==> config.mk <==
export PLATFORM = ihp-sg13g2
export DESIGN_NAME = muldiv_ctrl
export DESIGN_NICKNAME = d
export VERILOG_FILES = /design/src/rtl/muldiv_pkg.sv /design/src/rtl/muldiv_ctrl.sv
export SDC_FILE = /design/constraint.sdc
export NUM_CORES = 1
export LEC_CHECK = 0
export ABC_AREA = 1
export BUFFER_PORTS_ARGS = -buffer_cell sg13g2_buf_2
export CAP_MARGIN = 10
export CORE_MARGIN = 20
export CORE_UTILIZATION = 54
export DETAILED_ROUTE_END_ITERATION = 8
export HOLD_SLACK_MARGIN = 0.1
export MAX_ROUTING_LAYER = Metal4
export PLACE_DENSITY = 0.79
export RECOVER_POWER = 50
export SETUP_SLACK_MARGIN = 0.05
export SLEW_MARGIN = 20
export SYNTH_ARGS = -nofsm -noshare
export SYNTH_HDL_FRONTEND = slang
export SYNTH_SLANG_ARGS = --single-unit
==> constraint.sdc <==
create_clock -name clk -period 3.5 [get_ports clk]
set_input_delay 0.175 -clock clk [delete_from_list [all_inputs] [get_ports clk]]
set_output_delay 0.175 -clock clk [all_outputs]
set_load 0.02 [all_outputs]
==> src/rtl/muldiv_pkg.sv <==
// Shared definitions for the multi-cycle multiply/divide sequencer.
package muldiv_pkg;

  localparam int unsigned DEFAULT_WIDTH = 32;

  localparam logic OP_MUL = 1'b0;
  localparam logic OP_DIV = 1'b1;

  typedef enum logic [1:0] {
    IDLE = 2'd0,
    MUL  = 2'd1,
    DIV  = 2'd2,
    DONE = 2'd3
  } muldiv_state_t;

endpackage

==> src/rtl/muldiv_ctrl.sv <==
// Multi-cycle unsigned MUL/DIV sequencer: one iteration per cycle, result
// latched into HI/LO on the edge entering DONE, start/busy/done handshake.
module muldiv_ctrl
  import muldiv_pkg::*;
#(
  parameter int unsigned WIDTH = DEFAULT_WIDTH,
  parameter int unsigned ITERS = WIDTH
) (
  input  logic             clk,
  input  logic             rst,
  input  logic             start,
  input  logic             op,
  input  logic [WIDTH-1:0] in_s1,
  input  logic [WIDTH-1:0] in_s2,
  input  logic             abort,
  output logic             busy,
  output logic             done,
  output logic [WIDTH-1:0] hi,
  output logic [WIDTH-1:0] lo,
  output logic             div_by_zero
);

  localparam int unsigned CW = $clog2(ITERS + 1);
  localparam logic [CW-1:0] LAST = CW'(ITERS - 1);

  muldiv_state_t r_state;
  muldiv_state_t w_next_state;

  // Shared operand registers: r_opa is multiplicand (MUL) or the dividend
  // shifted out MSB-first (DIV); r_opb is the divisor. The multiplier lives
  // in the low half of the accumulator.
  logic [WIDTH-1:0]   r_opa;
  logic [WIDTH-1:0]   r_opb;
  logic [CW-1:0]      r_cnt;
  logic [2*WIDTH-1:0] r_acc;
  logic [WIDTH-1:0]   r_rem;
  logic [WIDTH-1:0]   r_quo;
  logic [WIDTH-1:0]   r_hi;
  logic [WIDTH-1:0]   r_lo;
  logic               r_dbz;

  logic               w_last;
  logic [WIDTH:0]     w_mul_sum;
  logic [2*WIDTH-1:0] w_acc_next;
  logic [WIDTH:0]     w_rem_sh;
  logic               w_ge;
  logic [WIDTH-1:0]   w_rem_next;
  logic [WIDTH-1:0]   w_quo_next;

  assign w_last = (r_cnt == LAST);

  // State register; reset has priority over everything else.
  always_ff @(posedge clk) begin
    if (rst) r_state <= IDLE;
    else     r_state <= w_next_state;
  end

  // Next-state: start only in IDLE, abort only while iterating.
  always_comb begin
    w_next_state = r_state;
    unique case (r_state)
      IDLE: begin
        if (start) begin
          unique case (op)
            OP_MUL: w_next_state = MUL;
            OP_DIV: w_next_state = DIV;
            default: w_next_state = IDLE;
          endcase
        end
      end
      MUL, DIV: begin
        if (abort)       w_next_state = IDLE;
        else if (w_last) w_next_state = DONE;
      end
      DONE:    w_next_state = IDLE;
      default: w_next_state = IDLE;
    endcase
  end

  // One iteration of each datapath. The 2W+1-bit shift-add accumulator exists
  // only transiently: the carry bit is the top of w_mul_sum and is consumed by
  // the right shift, so r_acc stores 2W bits. Likewise the W+1-bit remainder
  // is w_rem_sh; after the conditional subtract it always fits W bits.
  always_comb begin
    w_mul_sum  = {1'b0, r_acc[2*WIDTH-1:WIDTH]}
               + (r_acc[0] ? {1'b0, r_opa} : {(WIDTH+1){1'b0}});
    w_acc_next = {w_mul_sum, r_acc[WIDTH-1:1]};
    w_rem_sh   = {r_rem, r_opa[WIDTH-1]};
    w_ge       = (w_rem_sh >= {1'b0, r_opb});
    w_rem_next = w_ge ? WIDTH'(w_rem_sh - {1'b0, r_opb}) : w_rem_sh[WIDTH-1:0];
    w_quo_next = {r_quo[WIDTH-2:0], w_ge};
  end

  // Datapath and architectural HI/LO; HI/LO/flag change only on the final
  // iteration edge, so abort leaves them untouched.
  always_ff @(posedge clk) begin
    if (rst) begin
      r_opa <= '0;
      r_opb <= '0;
      r_cnt <= '0;
      r_acc <= '0;
      r_rem <= '0;
      r_quo <= '0;
      r_hi  <= '0;
      r_lo  <= '0;
      r_dbz <= 1'b0;
    end else begin
      unique case (r_state)
        IDLE: begin
          if (start) begin
            r_opa <= in_s1;
            r_opb <= in_s2;
            r_cnt <= '0;
            r_acc <= {{WIDTH{1'b0}}, in_s2};
            r_rem <= '0;
            r_quo <= '0;
          end
        end
        MUL: begin
          if (!abort) begin
            r_acc <= w_acc_next;
            r_cnt <= r_cnt + CW'(1);
            if (w_last) begin
              r_hi  <= w_acc_next[2*WIDTH-1:WIDTH];
              r_lo  <= w_acc_next[WIDTH-1:0];
              r_dbz <= 1'b0;
            end
          end
        end
        DIV: begin
          if (!abort) begin
            r_rem <= w_rem_next;
            r_quo <= w_quo_next;
            r_opa <= {r_opa[WIDTH-2:0], 1'b0};
            r_cnt <= r_cnt + CW'(1);
            if (w_last) begin
              r_hi  <= w_rem_next;
              r_lo  <= w_quo_next;
              r_dbz <= (r_opb == '0);
            end
          end
        end
        default: ;
      endcase
    end
  end

  // Outputs decode registered state only; no input-to-output path.
  always_comb begin
    busy        = (r_state != IDLE);
    done        = (r_state == DONE);
    hi          = r_hi;
    lo          = r_lo;
    div_by_zero = r_dbz;
  end

endmodule

# Yosys cells after proc, flatten, opt, wreduce, memory -nomap -nowiden
# Cells that the tools add are included.
[word_totals] register_bits=264
[classes] muxes=36 addsub=3 eq_ne=11 n_bitwise=1 magnitude_cmp=1 reduce_logical=14
[ops] operator="$mux W32" count=14
[ops] operator="$pmux W32 S2" count=4
[ops] operator="$mux W64" count=2
[ops] operator="$pmux W64 S2" count=1
[ops] operator="$pmux W31 S2" count=1
[ops] operator="$add A32 B32 Y33" count=1
[ops] operator="$ge A33 B32 Y1" count=1
[ops] operator="$logic_not A32 Y1" count=1
[ops] operator="$sub A32 B32 Y32" count=1
[ops] operator="$mux W31" count=1
[ops] operator="$mux W6" count=2
[ops] operator="$ne A2 B2 Y1 const B" count=6
[ops] operator="$pmux W6 S2" count=1
[ops] operator="$reduce_bool A2 Y1" count=5
[ops] operator="$reduce_and A3 Y1" count=3
[ops] operator="$add A6 B1 Y6 const B" count=1
[ops] operator="$eq A6 B5 Y1 const B" count=1
[ops] operator="$mux W2" count=3
[ops] operator="$pmux W2 S3" count=1
[ops] operator="$reduce_and A5 Y1" count=1
[ops] operator="$eq A2 B2 Y1 const B" count=2
[ops] operator="$mux W1" count=4
[ops] operator="$pmux W2 S2" count=1
[ops] operator="$reduce_and A2 Y1" count=2
[ops] operator="other kinds (6)" count=6

# Longest topological paths before layout
# Gate-level depths: netlist (run 1).
[logic_depth] word_depth=5 mapped_depth=39 ltp_nobuf=38

# Worst setup path before layout (run 1)
# OpenSTA, ideal clock, no wires.
[synth_path] kind="register to register" from="register r_rem[1]" to="register r_hi[27], in the netlist hi[27]" stages_incl_launch_ff=36 period_less_slack_ps=2669 setup_slack_ps=831 t_arrival_ps=2543 t_required_ps=3374 setup_ps=126 path_cell_list="dfrbpq_1 buf_8 xnor2_1 nor2b_2 nor2b_2 o21ai_1 nand2_2 o21ai_1 nand3_1 nand2_2 nand3_1 nand2_2 nand3_1 nand2_2 nand3_1 nand2_2 nand3_1 nand2_2 nand3_1 nand2_2 nand3_1 nand2_2 nand2_2 nand2_2 nand2_2 nand2_2 nand2_2 nand2_2 nand2_2 nand2_2 buf_16 buf_16 buf_16 a21oi_2 o21ai_1 a21oi_1"
[synth_between] elab_chain_len=5 word_cells_on_any_way=6
[synth_rtl] element="start: declaration" line="muldiv_ctrl.sv:36" text="logic [WIDTH-1:0] r_rem;"
[synth_rtl] element="start signal: assignment" line="muldiv_ctrl.sv:132" text="r_rem <= w_rem_next;"
[synth_rtl] element="$sub A32 B32 Y32 or $ge A33 B32 Y1 (tied branches)" line="muldiv_ctrl.sv:90, muldiv_ctrl.sv:89"
[synth_rtl] element="$mux W32 *" line="muldiv_ctrl.sv:90" text="w_rem_next = w_ge ? WIDTH'(w_rem_sh - {1'b0, r_opb}) : w_rem_sh[WIDTH-1:0];"
[synth_rtl] element="$mux W32 *" line="muldiv_ctrl.sv:136" text="if (w_last) begin"
[synth_rtl] element="$mux W32 *" line="muldiv_ctrl.sv:131" text="if (!abort) begin"
[synth_rtl] element="$pmux W32 S2 *" line="muldiv_ctrl.sv:108" text="unique case (r_state)"
[synth_rtl] element="end signal: assignment" line="muldiv_ctrl.sv:124" text="r_hi <= w_acc_next[2*WIDTH-1:WIDTH];"
[synth_rtl] element="end signal: assignment" line="muldiv_ctrl.sv:137" text="r_hi <= w_rem_next;"
[synth_rtl] element="end: declaration" line="muldiv_ctrl.sv:38" text="logic [WIDTH-1:0] r_hi;"
# Mark *: on every way between the ends. The rest lies on a longest branch, timed or not. The select of a mux whose other input is x is not followed.
# A chain may end at the register's enable or synchronous reset.

# Final worst setup path (run 1)
[layout_path] from="register r_opa[31]" to="register r_rem[7]"
[layout_between] elab_chain_len=4 word_cells_on_any_way=5
[layout_rtl] element="start: declaration" line="muldiv_ctrl.sv:32" text="logic [WIDTH-1:0] r_opa;"
[layout_rtl] element="start signal: assignment" line="muldiv_ctrl.sv:111" text="r_opa <= in_s1;"
[layout_rtl] element="start signal: assignment" line="muldiv_ctrl.sv:134" text="r_opa <= {r_opa[WIDTH-2:0], 1'b0};"
[layout_rtl] element="$sub A32 B32 Y32 or $ge A33 B32 Y1 (tied branches)" line="muldiv_ctrl.sv:90, muldiv_ctrl.sv:89"
[layout_rtl] element="$mux W32 *" line="muldiv_ctrl.sv:90"
[layout_rtl] element="$mux W32 *" line="muldiv_ctrl.sv:131"
[layout_rtl] element="$pmux W32 S2 *" line="muldiv_ctrl.sv:108"
# Marked as above.

==> impl_metrics.py, run 1 <==
metrics = {
    "run_status": {
        "status": "finished clean",
    },
    "floorplanning": {
        "coreArea_um2": 50310,
        "rows": 59,
        "io_pins": 136,
        "start_util": 0.5490,
        "fp.dieH_um": 266.2,
        "tapCellCount": 0,
        "die-area_um2": 70850,
        "chipWidth_um": 266.2,
    },
    "power": {
        "power_mw": 11.09,
        "ir_worst_vdd_mv": 6.840,
        "powerDensity_nw_per_um2": 329.1,
        "leakage_nw": 1233,
    },
    "clocking": {
        "clkSinkCount": 264,
        "clkTransAtPathRegs_ns": 0.03,
        "clock_latency_ns": 0.31,
        "cts_buffers": 42,
        "htreeDepth": 3,
        "cts_tree": "built",
        "cts_max_path_buffers": 3,
        "postCtsSetupBuffers": 0,
        "cts_root_buf": "buf_8",
    },
    "sta": {
        "fmaxAchievable_ghz": 0.3166,
        "setup-violations-final": 0,
        "worst_pin_slew_ns": 0.3263,
        "timing.final.crit_share": 0.9025,
        "rsz0062_at_grt": "no",
        "drv_fanout": 0,
        "clock-skew-final_ns": 0.008860,
        "slew_violations": 0,
        "min_period_ns": 3.159,
        "final_hold_viol_count": 0,
        "worst_hold_slack_ns": 0.1282,
        "relSlewSlack": 0.8699,
        "tns_ns": 0,
        "finalWorstSetupSlack_ns": 0.3412,
    },
    "placement": {
        "io_buffer_count": 135,
        "dp_hpwl_um": 48070,
        "place_inst": 2417,
        "gp_congestion": 0.6649,
        "post_dp_cell_area_um2": 30790,
        "pre_cts_slack_ns": 0.2741,
    },
    "global_route": {
        "grt_usage": 0.1540,
        "grt_pass1_vias": 14490,
        "grt_pass1_wl_um": 95060,
        "grt_overflow": 0,
        "grt_max_degree": 9,
        "antenna_found_initial": 0,
    },
    "worst_setup_path": {
        "critical_path.max_stage_delay_ns": 0.24,
        "worst_ep_arrival_time_ns": 3.34,
        "startpoint_type": "flip-flop",
        "cp_max_fo": 7,
        "cpMaxStageDelayCell": "dfrbpq_1",
        "cp.required_ns": 3.68,
        "crit_type": "flip-flop to flip-flop",
        "worst_setup_path_end_kind": "flip-flop",
        "critPathMostFrequentCell": "nand2_2",
    },
    "layout": {
        "final_cell_mix": "a21oi_1, o21ai_1, dfrbpq_1, tiehi, buf_1",
        "num_antenna_cells": 0,
        "final_util": 0.6697,
        "area_growth_pct": 21.97,
        "layout.nets": 2591,
        "post-route-cell-area_um2": 33690,
        "final_common_cell": "a21oi_1",
        "finalNonFillerCells": 2527,
        "drive_above_1_share": 0.06648,
    },
    "detailed_routing": {
        "drt_iter0_drc": 925,
        "viasPerCell": 5.884,
        "wl_um": 60610,
        "remaining_drc_errors": 0,
        "wl_per_cell_um": 23.99,
        "metal2Wirelength_um": 31840,
        "routed.top_layer": "Metal4",
        "detail-route-antenna-nets": 0,
        "dr_wl_metal3_um": 25690,
        "metal4_length_um": 3086,
        "first_pass_iters": 5,
        "num_vias": 14870,
    },
    "synth": {
        "ys_types": 29,
        "syn_area_per_cell_um2": 13.92,
        "synth_cells": 1984,
        "ys_warn_count": 1,
        "yosysSeqAreaShare": 0.4682,
        "synth.ff_latch_count": 264,
        "netlist_area_um2": 27620,
    },
    "hold_path": {
        "min_path_type": "input port to flip-flop",
    },
    "job": {
        "drv_cap": 0,
    },
}
## registers in the layout, indices dropped and copies added (netlist names)
name,cells
hi,32
lo,32
r_acc,64
r_opa,32
div_by_zero,1
r_opb,32
r_quo,31
r_cnt,6
r_state,2
r_rem,32
## power breakdown
group          switching, mW  internal (mW)  total (mW)
sequential             0.304           4.87        5.17
combinational           2.06           1.08        3.14
clock                  0.935           1.84        2.78
## kinds of logic (layout without fill, tap and decap cells)
family,count (synthesis),count (layout),synth area share
AOI/OAI and AO/OA,759,759,0.2508
and+or+nand+nor,543,543,0.1599
buffers and inverters,356,636,0.08887
DFF,264,264,0.4682
xor gates and xnor gates,61,61,0.03205
other,1,264,0.0002627
## Yosys cell counts (all sizes together)
library cell | instances | area, um^2
nor3 | 28 | 254.0
xor2 | 10 | 145.2
xnor2 | 51 | 740.3
a22oi | 9 | 97.64
a21oi | 436 | 3972
o21ai | 312 | 2830
nor2b | 37 | 346.6
and2 | 5 | 45.36
nor2 | 147 | 1067
buf | 148 | 1306
nand2b | 46 | 417.3
tiehi | 1 | 7.258
nand4 | 5 | 54.43
nand3 | 41 | 372.0
nor4 | 3 | 32.66
dfrbpq | 264 | 12930
a21o | 1 | 12.70
nand2 | 226 | 1764
a221oi | 1 | 14.52
and3 | 5 | 63.50
inv | 208 | 1149
## what timing repair did
action,CTS,global route
hold buffers,60,1
resized for setup,0,6
endpoints found under the hold margin,67,1
endpoints found under the setup margin,0,30
## routing by layer
layer	GRT usage	vias up
Metal1	-	7601
Metal2	0.2848	6772
Metal3	0.1706	495
Metal4	0.002210	0
Metal5	-	-
## final timing paths
check	start	to	slack, ns	cells after the start
worst max-delay path	r_opa[31]	r_rem[7]	0.34	35
worst min-delay path	in_s2[4]	r_acc[4]	0.13	3
worst max register to register	r_opa[31]	r_rem[7]	0.34	35
worst min register to register	lo[27]	lo[27]	0.29	2
## critical path, delay by kind of cell (launching register included)
kind                   cells  cell delay [ns]
AO/OA/AOI/OAI              6             0.58
buffers and inverters      3             0.34
flip-flops                 1             0.24
AND/OR/NAND/NOR           26             1.87
## final cells by class
| type | count | area, um^2 |
|---|---|---|
| Inverter | 208 | 1149 |
| Timing Repair Buffer | 379 | 3444 |
| Fill cell | 2496 | 16620 |
| Sequential cell | 264 | 12930 |
| Tie cell | 264 | 1916 |
| Multi-Input combinational cell | 1363 | 12230 |
| Clock buffer | 49 | 2027 |
Power figures use the tool's default switching activity.
==> run 2, diff against run 1 <==
- CAP_MARGIN: 10 -> 25
- CORE_MARGIN: 20 -> not set
- SKIP_CTS_REPAIR_TIMING: not set -> 1
==> run 2 against run 1 <==
Against the previous run: cell count fell by 0.20%; clock skew is 0.0030 ns higher; die area decreased by 3.7%; design area fell by 0.23%; register-to-register slack worse by 0.04 ns; critical path type unchanged; clock power barely moved; critical endpoint is now r_rem[8].
==> impl_metrics.py, run 2 (synthesis results as in run 1) <==
metrics = {
    "detailed_routing": {
        "wl_per_cell_um": 23.80,
        "metal4_length_um": 3092,
        "drt_iter0_drc": 883,
        "first_pass_iters": 4,
        "remaining_drc_errors": 0,
        "metal2Wirelength_um": 31640,
        "dr_wl_metal3_um": 25290,
        "wl_um": 60020,
        "viasPerCell": 5.936,
        "detail-route-antenna-nets": 0,
        "num_vias": 14970,
    },
    "clocking": {
        "htreeDepth": 3,
        "clock_latency_ns": 0.31,
        "cts_tree": "built",
        "clkTransAtPathRegs_ns": 0.03,
        "cts_max_path_buffers": 3,
        "cts_root_buf": "buf_8",
        "clkSinkCount": 264,
        "cts_buffers": 42,
    },
    "sta": {
        "worst_pin_slew_ns": 0.4080,
        "drv_fanout": 0,
        "min_period_ns": 3.202,
        "final_hold_viol_count": 0,
        "fmaxAchievable_ghz": 0.3123,
        "worst_hold_slack_ns": 0.1187,
        "finalWorstSetupSlack_ns": 0.2982,
        "timing.final.crit_share": 0.9148,
        "clock-skew-final_ns": 0.01188,
        "rsz0062_at_grt": "yes",
        "tns_ns": 0,
        "relSlewSlack": 0.8373,
        "setup-violations-final": 0,
        "slew_violations": 0,
    },
    "floorplanning": {
        "fp.dieH_um": 261.2,
        "die-area_um2": 68210,
        "chipWidth_um": 261.2,
        "tapCellCount": 0,
        "rows": 59,
        "coreArea_um2": 50310,
        "io_pins": 136,
        "start_util": 0.5490,
    },
    "worst_setup_path": {
        "cp_max_fo": 8,
        "critPathMostFrequentCell": "nand2_2",
        "worst_setup_path_end_kind": "flip-flop",
        "crit_type": "flip-flop to flip-flop",
        "cp.required_ns": 3.67,
        "cpMaxStageDelayCell": "dfrbpq_2",
        "startpoint_type": "flip-flop",
        "worst_ep_arrival_time_ns": 3.37,
        "critical_path.max_stage_delay_ns": 0.22,
    },
    "layout": {
        "num_antenna_cells": 0,
        "final_cell_mix": "a21oi_1, o21ai_1, tiehi",
        "drive_above_1_share": 0.06780,
        "finalNonFillerCells": 2522,
        "post-route-cell-area_um2": 33620,
        "area_growth_pct": 21.69,
        "largest_register_ffs": 64,
        "layout.nets": 2586,
        "final_common_cell": "a21oi_1",
        "regMostFlops": "r_acc",
    },
    "hold_path": {
        "min_path_type": "input port to flip-flop",
    },
    "power": {
        "ir_worst_vdd_mv": 4.813,
        "powerDensity_nw_per_um2": 330.3,
        "leakage_nw": 1234,
    },
    "run_status": {
        "status": "finished clean",
    },
    "global_route": {
        "grt_pass1_wl_um": 92450,
        "grt_usage": 0.1537,
        "grt_overflow": 0,
        "grt_pass1_vias": 14350,
        "antenna_found_initial": 0,
        "grt_max_degree": 9,
    },
    "placement": {
        "place_inst": 2416,
        "gp_congestion": 0.6530,
        "io_buffer_count": 135,
        "post_dp_cell_area_um2": 30790,
        "pre_cts_slack_ns": 0.3202,
        "dp_hpwl_um": 46980,
    },
    "job": {
        "drv_cap": 0,
    },
}
==> run 2: routing by layer <==
| metal | part of all wire | global-route usage |
|---|---|---|
| Metal2 | 0.53 | 0.2836 |
| Metal5 | 0 | - |
| Metal4 | 0.052 | 0.002343 |
| Metal3 | 0.42 | 0.1706 |
==> run 2: path summary, 6_finish.rpt <==
check                           endpoint       from  cells after the start  slack, ns
worst max-delay path            r_rem[8]  r_opa[31]                     35       0.30
worst min-delay path            r_opb[0]   in_s2[0]                      3       0.12
worst max register to register  r_rem[8]  r_opa[31]                     35       0.30
worst min register to register    lo[29]     lo[29]                      2       0.28
==> run 2: layout make-up <==
type	count	area (um^2)
repair buffers	374	3355
multi-input cells	1363	12230
fillers	2524	16700
tie cells	264	1916
clock buffers	49	2027
inverters	208	1147
flip-flops and latches	264	12940
==> run 2: critical path, delay by kind of cell (launching register included) <==
kind,cells,cell delay [ns]
AND/OR/NAND/NOR,26,1.94
AO/OA/AOI/OAI,6,0.62
buffers and inverters,3,0.29
flip-flops,1,0.22
==> run 2: power by group <==
part	switching [mW]	total, mW	internal (mW)
clock	0.933	2.78	1.84
combinational	2.06	3.16	1.10
sequential	0.298	5.17	4.87
==> run 2: per-stage QoR <==
stage | utilization | power (mW)
after floorplan | - | 7.594
after global placement | 0.6120 | 8.091
after detailed placement | 0.6120 | 8.199
after CTS | 0.6523 | 10.99
after global routing | 0.6681 | 11.61
final | 0.6681 | 11.10
==> run 3, diff against run 2 <==
- clock period: 3.5 -> 3.35 ns (I/O delays scaled with it)
==> run 3 against run 2 <==
Against the previous run: utilization up 0.57 points; sequential cell count unchanged; maximum frequency grew 0.68%; routed wire length grew 0.99%; combinational power grew 10%; clock skew decreased by 0.0012 ns; sequential share of layout area shrank 0.31 points.
==> impl_metrics.py, run 3 (synthesis results as in run 1) <==
metrics = {
    "global_route": {
        "grt_usage": 0.1535,
        "grt_pass1_wl_um": 92170,
        "antenna_found_initial": 0,
        "grt_max_degree": 9,
        "grt_overflow": 0,
        "grt_pass1_vias": 14280,
    },
    "layout": {
        "multi_input_area_um2": 12250,
        "layout.nets": 2614,
        "fillers": 2474,
        "post-route-cell-area_um2": 33900,
        "register_area_um2": 12940,
        "drive_above_1_share": 0.07059,
        "final_common_cell": "a21oi_1",
        "area_growth_pct": 22.72,
        "final_cell_mix": "a21oi_1, o21ai_1, buf_1",
        "regMostFlops": "r_acc",
        "num_antenna_cells": 0,
        "largest_register_ffs": 64,
        "finalNonFillerCells": 2550,
    },
    "sta": {
        "rsz0062_at_grt": "yes",
        "drv_fanout": 0,
        "finalWorstSetupSlack_ns": 0.1699,
        "clock-skew-final_ns": 0.01072,
        "worst_pin_slew_ns": 0.3876,
        "timing.final.crit_share": 0.9493,
        "setup-violations-final": 0,
        "relSlewSlack": 0.8454,
        "min_period_ns": 3.180,
        "slew_violations": 0,
        "fmaxAchievable_ghz": 0.3145,
        "final_hold_viol_count": 0,
    },
    "worst_setup_path": {
        "r2r_cells": 35,
        "crit_type": "flip-flop to flip-flop",
        "cp.required_ns": 3.53,
        "endpoint": "r_rem[15]",
        "critPathMostFrequentCell": "buf_1",
        "regToRegSetupSlack_ns": 0.17,
        "r2r-end": "r_rem[15]",
        "startpoint_type": "flip-flop",
        "crit_start": "r_rem[1]",
        "cpMaxStageDelayCell": "dfrbpq_2",
        "worst_ep_arrival_time_ns": 3.36,
        "worst_setup_path_end_kind": "flip-flop",
        "critical_path.max_stage_delay_ns": 0.21,
        "cp_max_fo": 4,
        "worst_r2r_startpoint": "r_rem[1]",
    },
    "detailed_routing": {
        "num_vias": 15010,
        "wl_um": 60610,
        "drt_iter0_drc": 1055,
        "metal4_length_um": 3900,
        "dr_wl_metal3_um": 25290,
        "remaining_drc_errors": 0,
        "wl_per_cell_um": 23.77,
        "viasPerCell": 5.887,
        "detail-route-antenna-nets": 0,
        "first_pass_iters": 5,
        "routed.top_layer": "Metal4",
        "metal2Wirelength_um": 31430,
    },
    "clocking": {
        "clkSinkCount": 264,
        "clkTransAtPathRegs_ns": 0.03,
        "cts_buffers": 42,
        "clock_latency_ns": 0.31,
        "htreeDepth": 3,
        "cts_max_path_buffers": 3,
        "cts_tree": "built",
        "cts_root_buf": "buf_8",
    },
    "floorplanning": {
        "die-area_um2": 68210,
        "fp.dieH_um": 261.2,
        "tapCellCount": 0,
        "io_pins": 136,
        "chipWidth_um": 261.2,
        "coreArea_um2": 50310,
        "start_util": 0.5490,
        "rows": 59,
    },
    "placement": {
        "post_dp_cell_area_um2": 30780,
        "dp_hpwl_um": 46830,
        "place_inst": 2415,
        "io_buffer_count": 135,
        "gp_congestion": 0.6500,
        "pre_cts_slack_ns": 0.2288,
    },
    "power": {
        "power_mw": 11.78,
        "powerDensity_nw_per_um2": 347.6,
        "leakage_nw": 1224,
        "ir_worst_vdd_mv": 9.440,
    },
    "run_status": {
        "status": "finished clean",
    },
    "hold_path": {
        "min_path_type": "input port to flip-flop",
    },
    "job": {
        "drv_cap": 0,
    },
}
-- run 3: changes by cell type in the layout (fill, tap and decap cells not counted), sizes merged --
| cell | previous run | this run |
|---|---|---|
| buf | 369 | 392 |
| dlygate4sd3 | 54 | 59 |
-- run 3: worst min path at each step --
stage / slack (ns) / endpoint / depth (start not counted) / from
finish: 0.10 / r_acc[11] / 3 / in_s2[11]
global route: 0.10 / r_acc[18] / 3 / in_s2[18]
CTS: 0.02 / r_state[1] / 2 / rst
detailed placement: 0.28 / lo[30] / 2 / lo[30]
global placement: 0.28 / lo[26] / 2 / lo[26]
floorplan: 0.27 / r_opb[14] / 2 / in_s2[14]
-- run 3: final cells by class --
type	instances	share of cell area
flip-flops and latches	264	0.3818
multi-input cells	1363	0.3612
repair buffers	402	0.1068
clock buffers	49	0.05978
tie cells	264	0.05652
inverters	208	0.03393
-- run 3: critical path, delay by kind of cell, from the launching register on --
| family | cells | cell delay, ns |
|---|---|---|
| buffers and inverters | 16 | 1.06 |
| AO/OA/AOI/OAI | 5 | 0.46 |
| XOR/XNOR | 1 | 0.11 |
| AND/OR/NAND/NOR | 13 | 1.22 |
| flip-flops | 1 | 0.21 |
-- run 3: where the power goes --
group / internal [mW] / switching, mW / total [mW]
registers: 5.09 / 0.309 / 5.40
clock network: 1.92 / 0.983 / 2.91
logic: 1.25 / 2.23 / 3.48
-- run 3: through the flow --
step	hold WS, ns	setup TNS, ns	utilization
final	0.1017	0	0.6738
after global routing	0.1031	-1.938	0.6738
after CTS	0.01551	0	0.6520
after detailed placement	0.2781	0	0.6117
after global placement	0.2759	0	0.6117
after floorplan	0.2670	0	-
-- run 3: routing by layer --
| layer | GRT usage | vias up |
|---|---|---|
| Metal5 | - | - |
| Metal4 | 0.007471 | 0 |
| Metal3 | 0.1684 | 568 |
| Metal2 | 0.2805 | 6805 |
| Metal1 | - | 7640 |
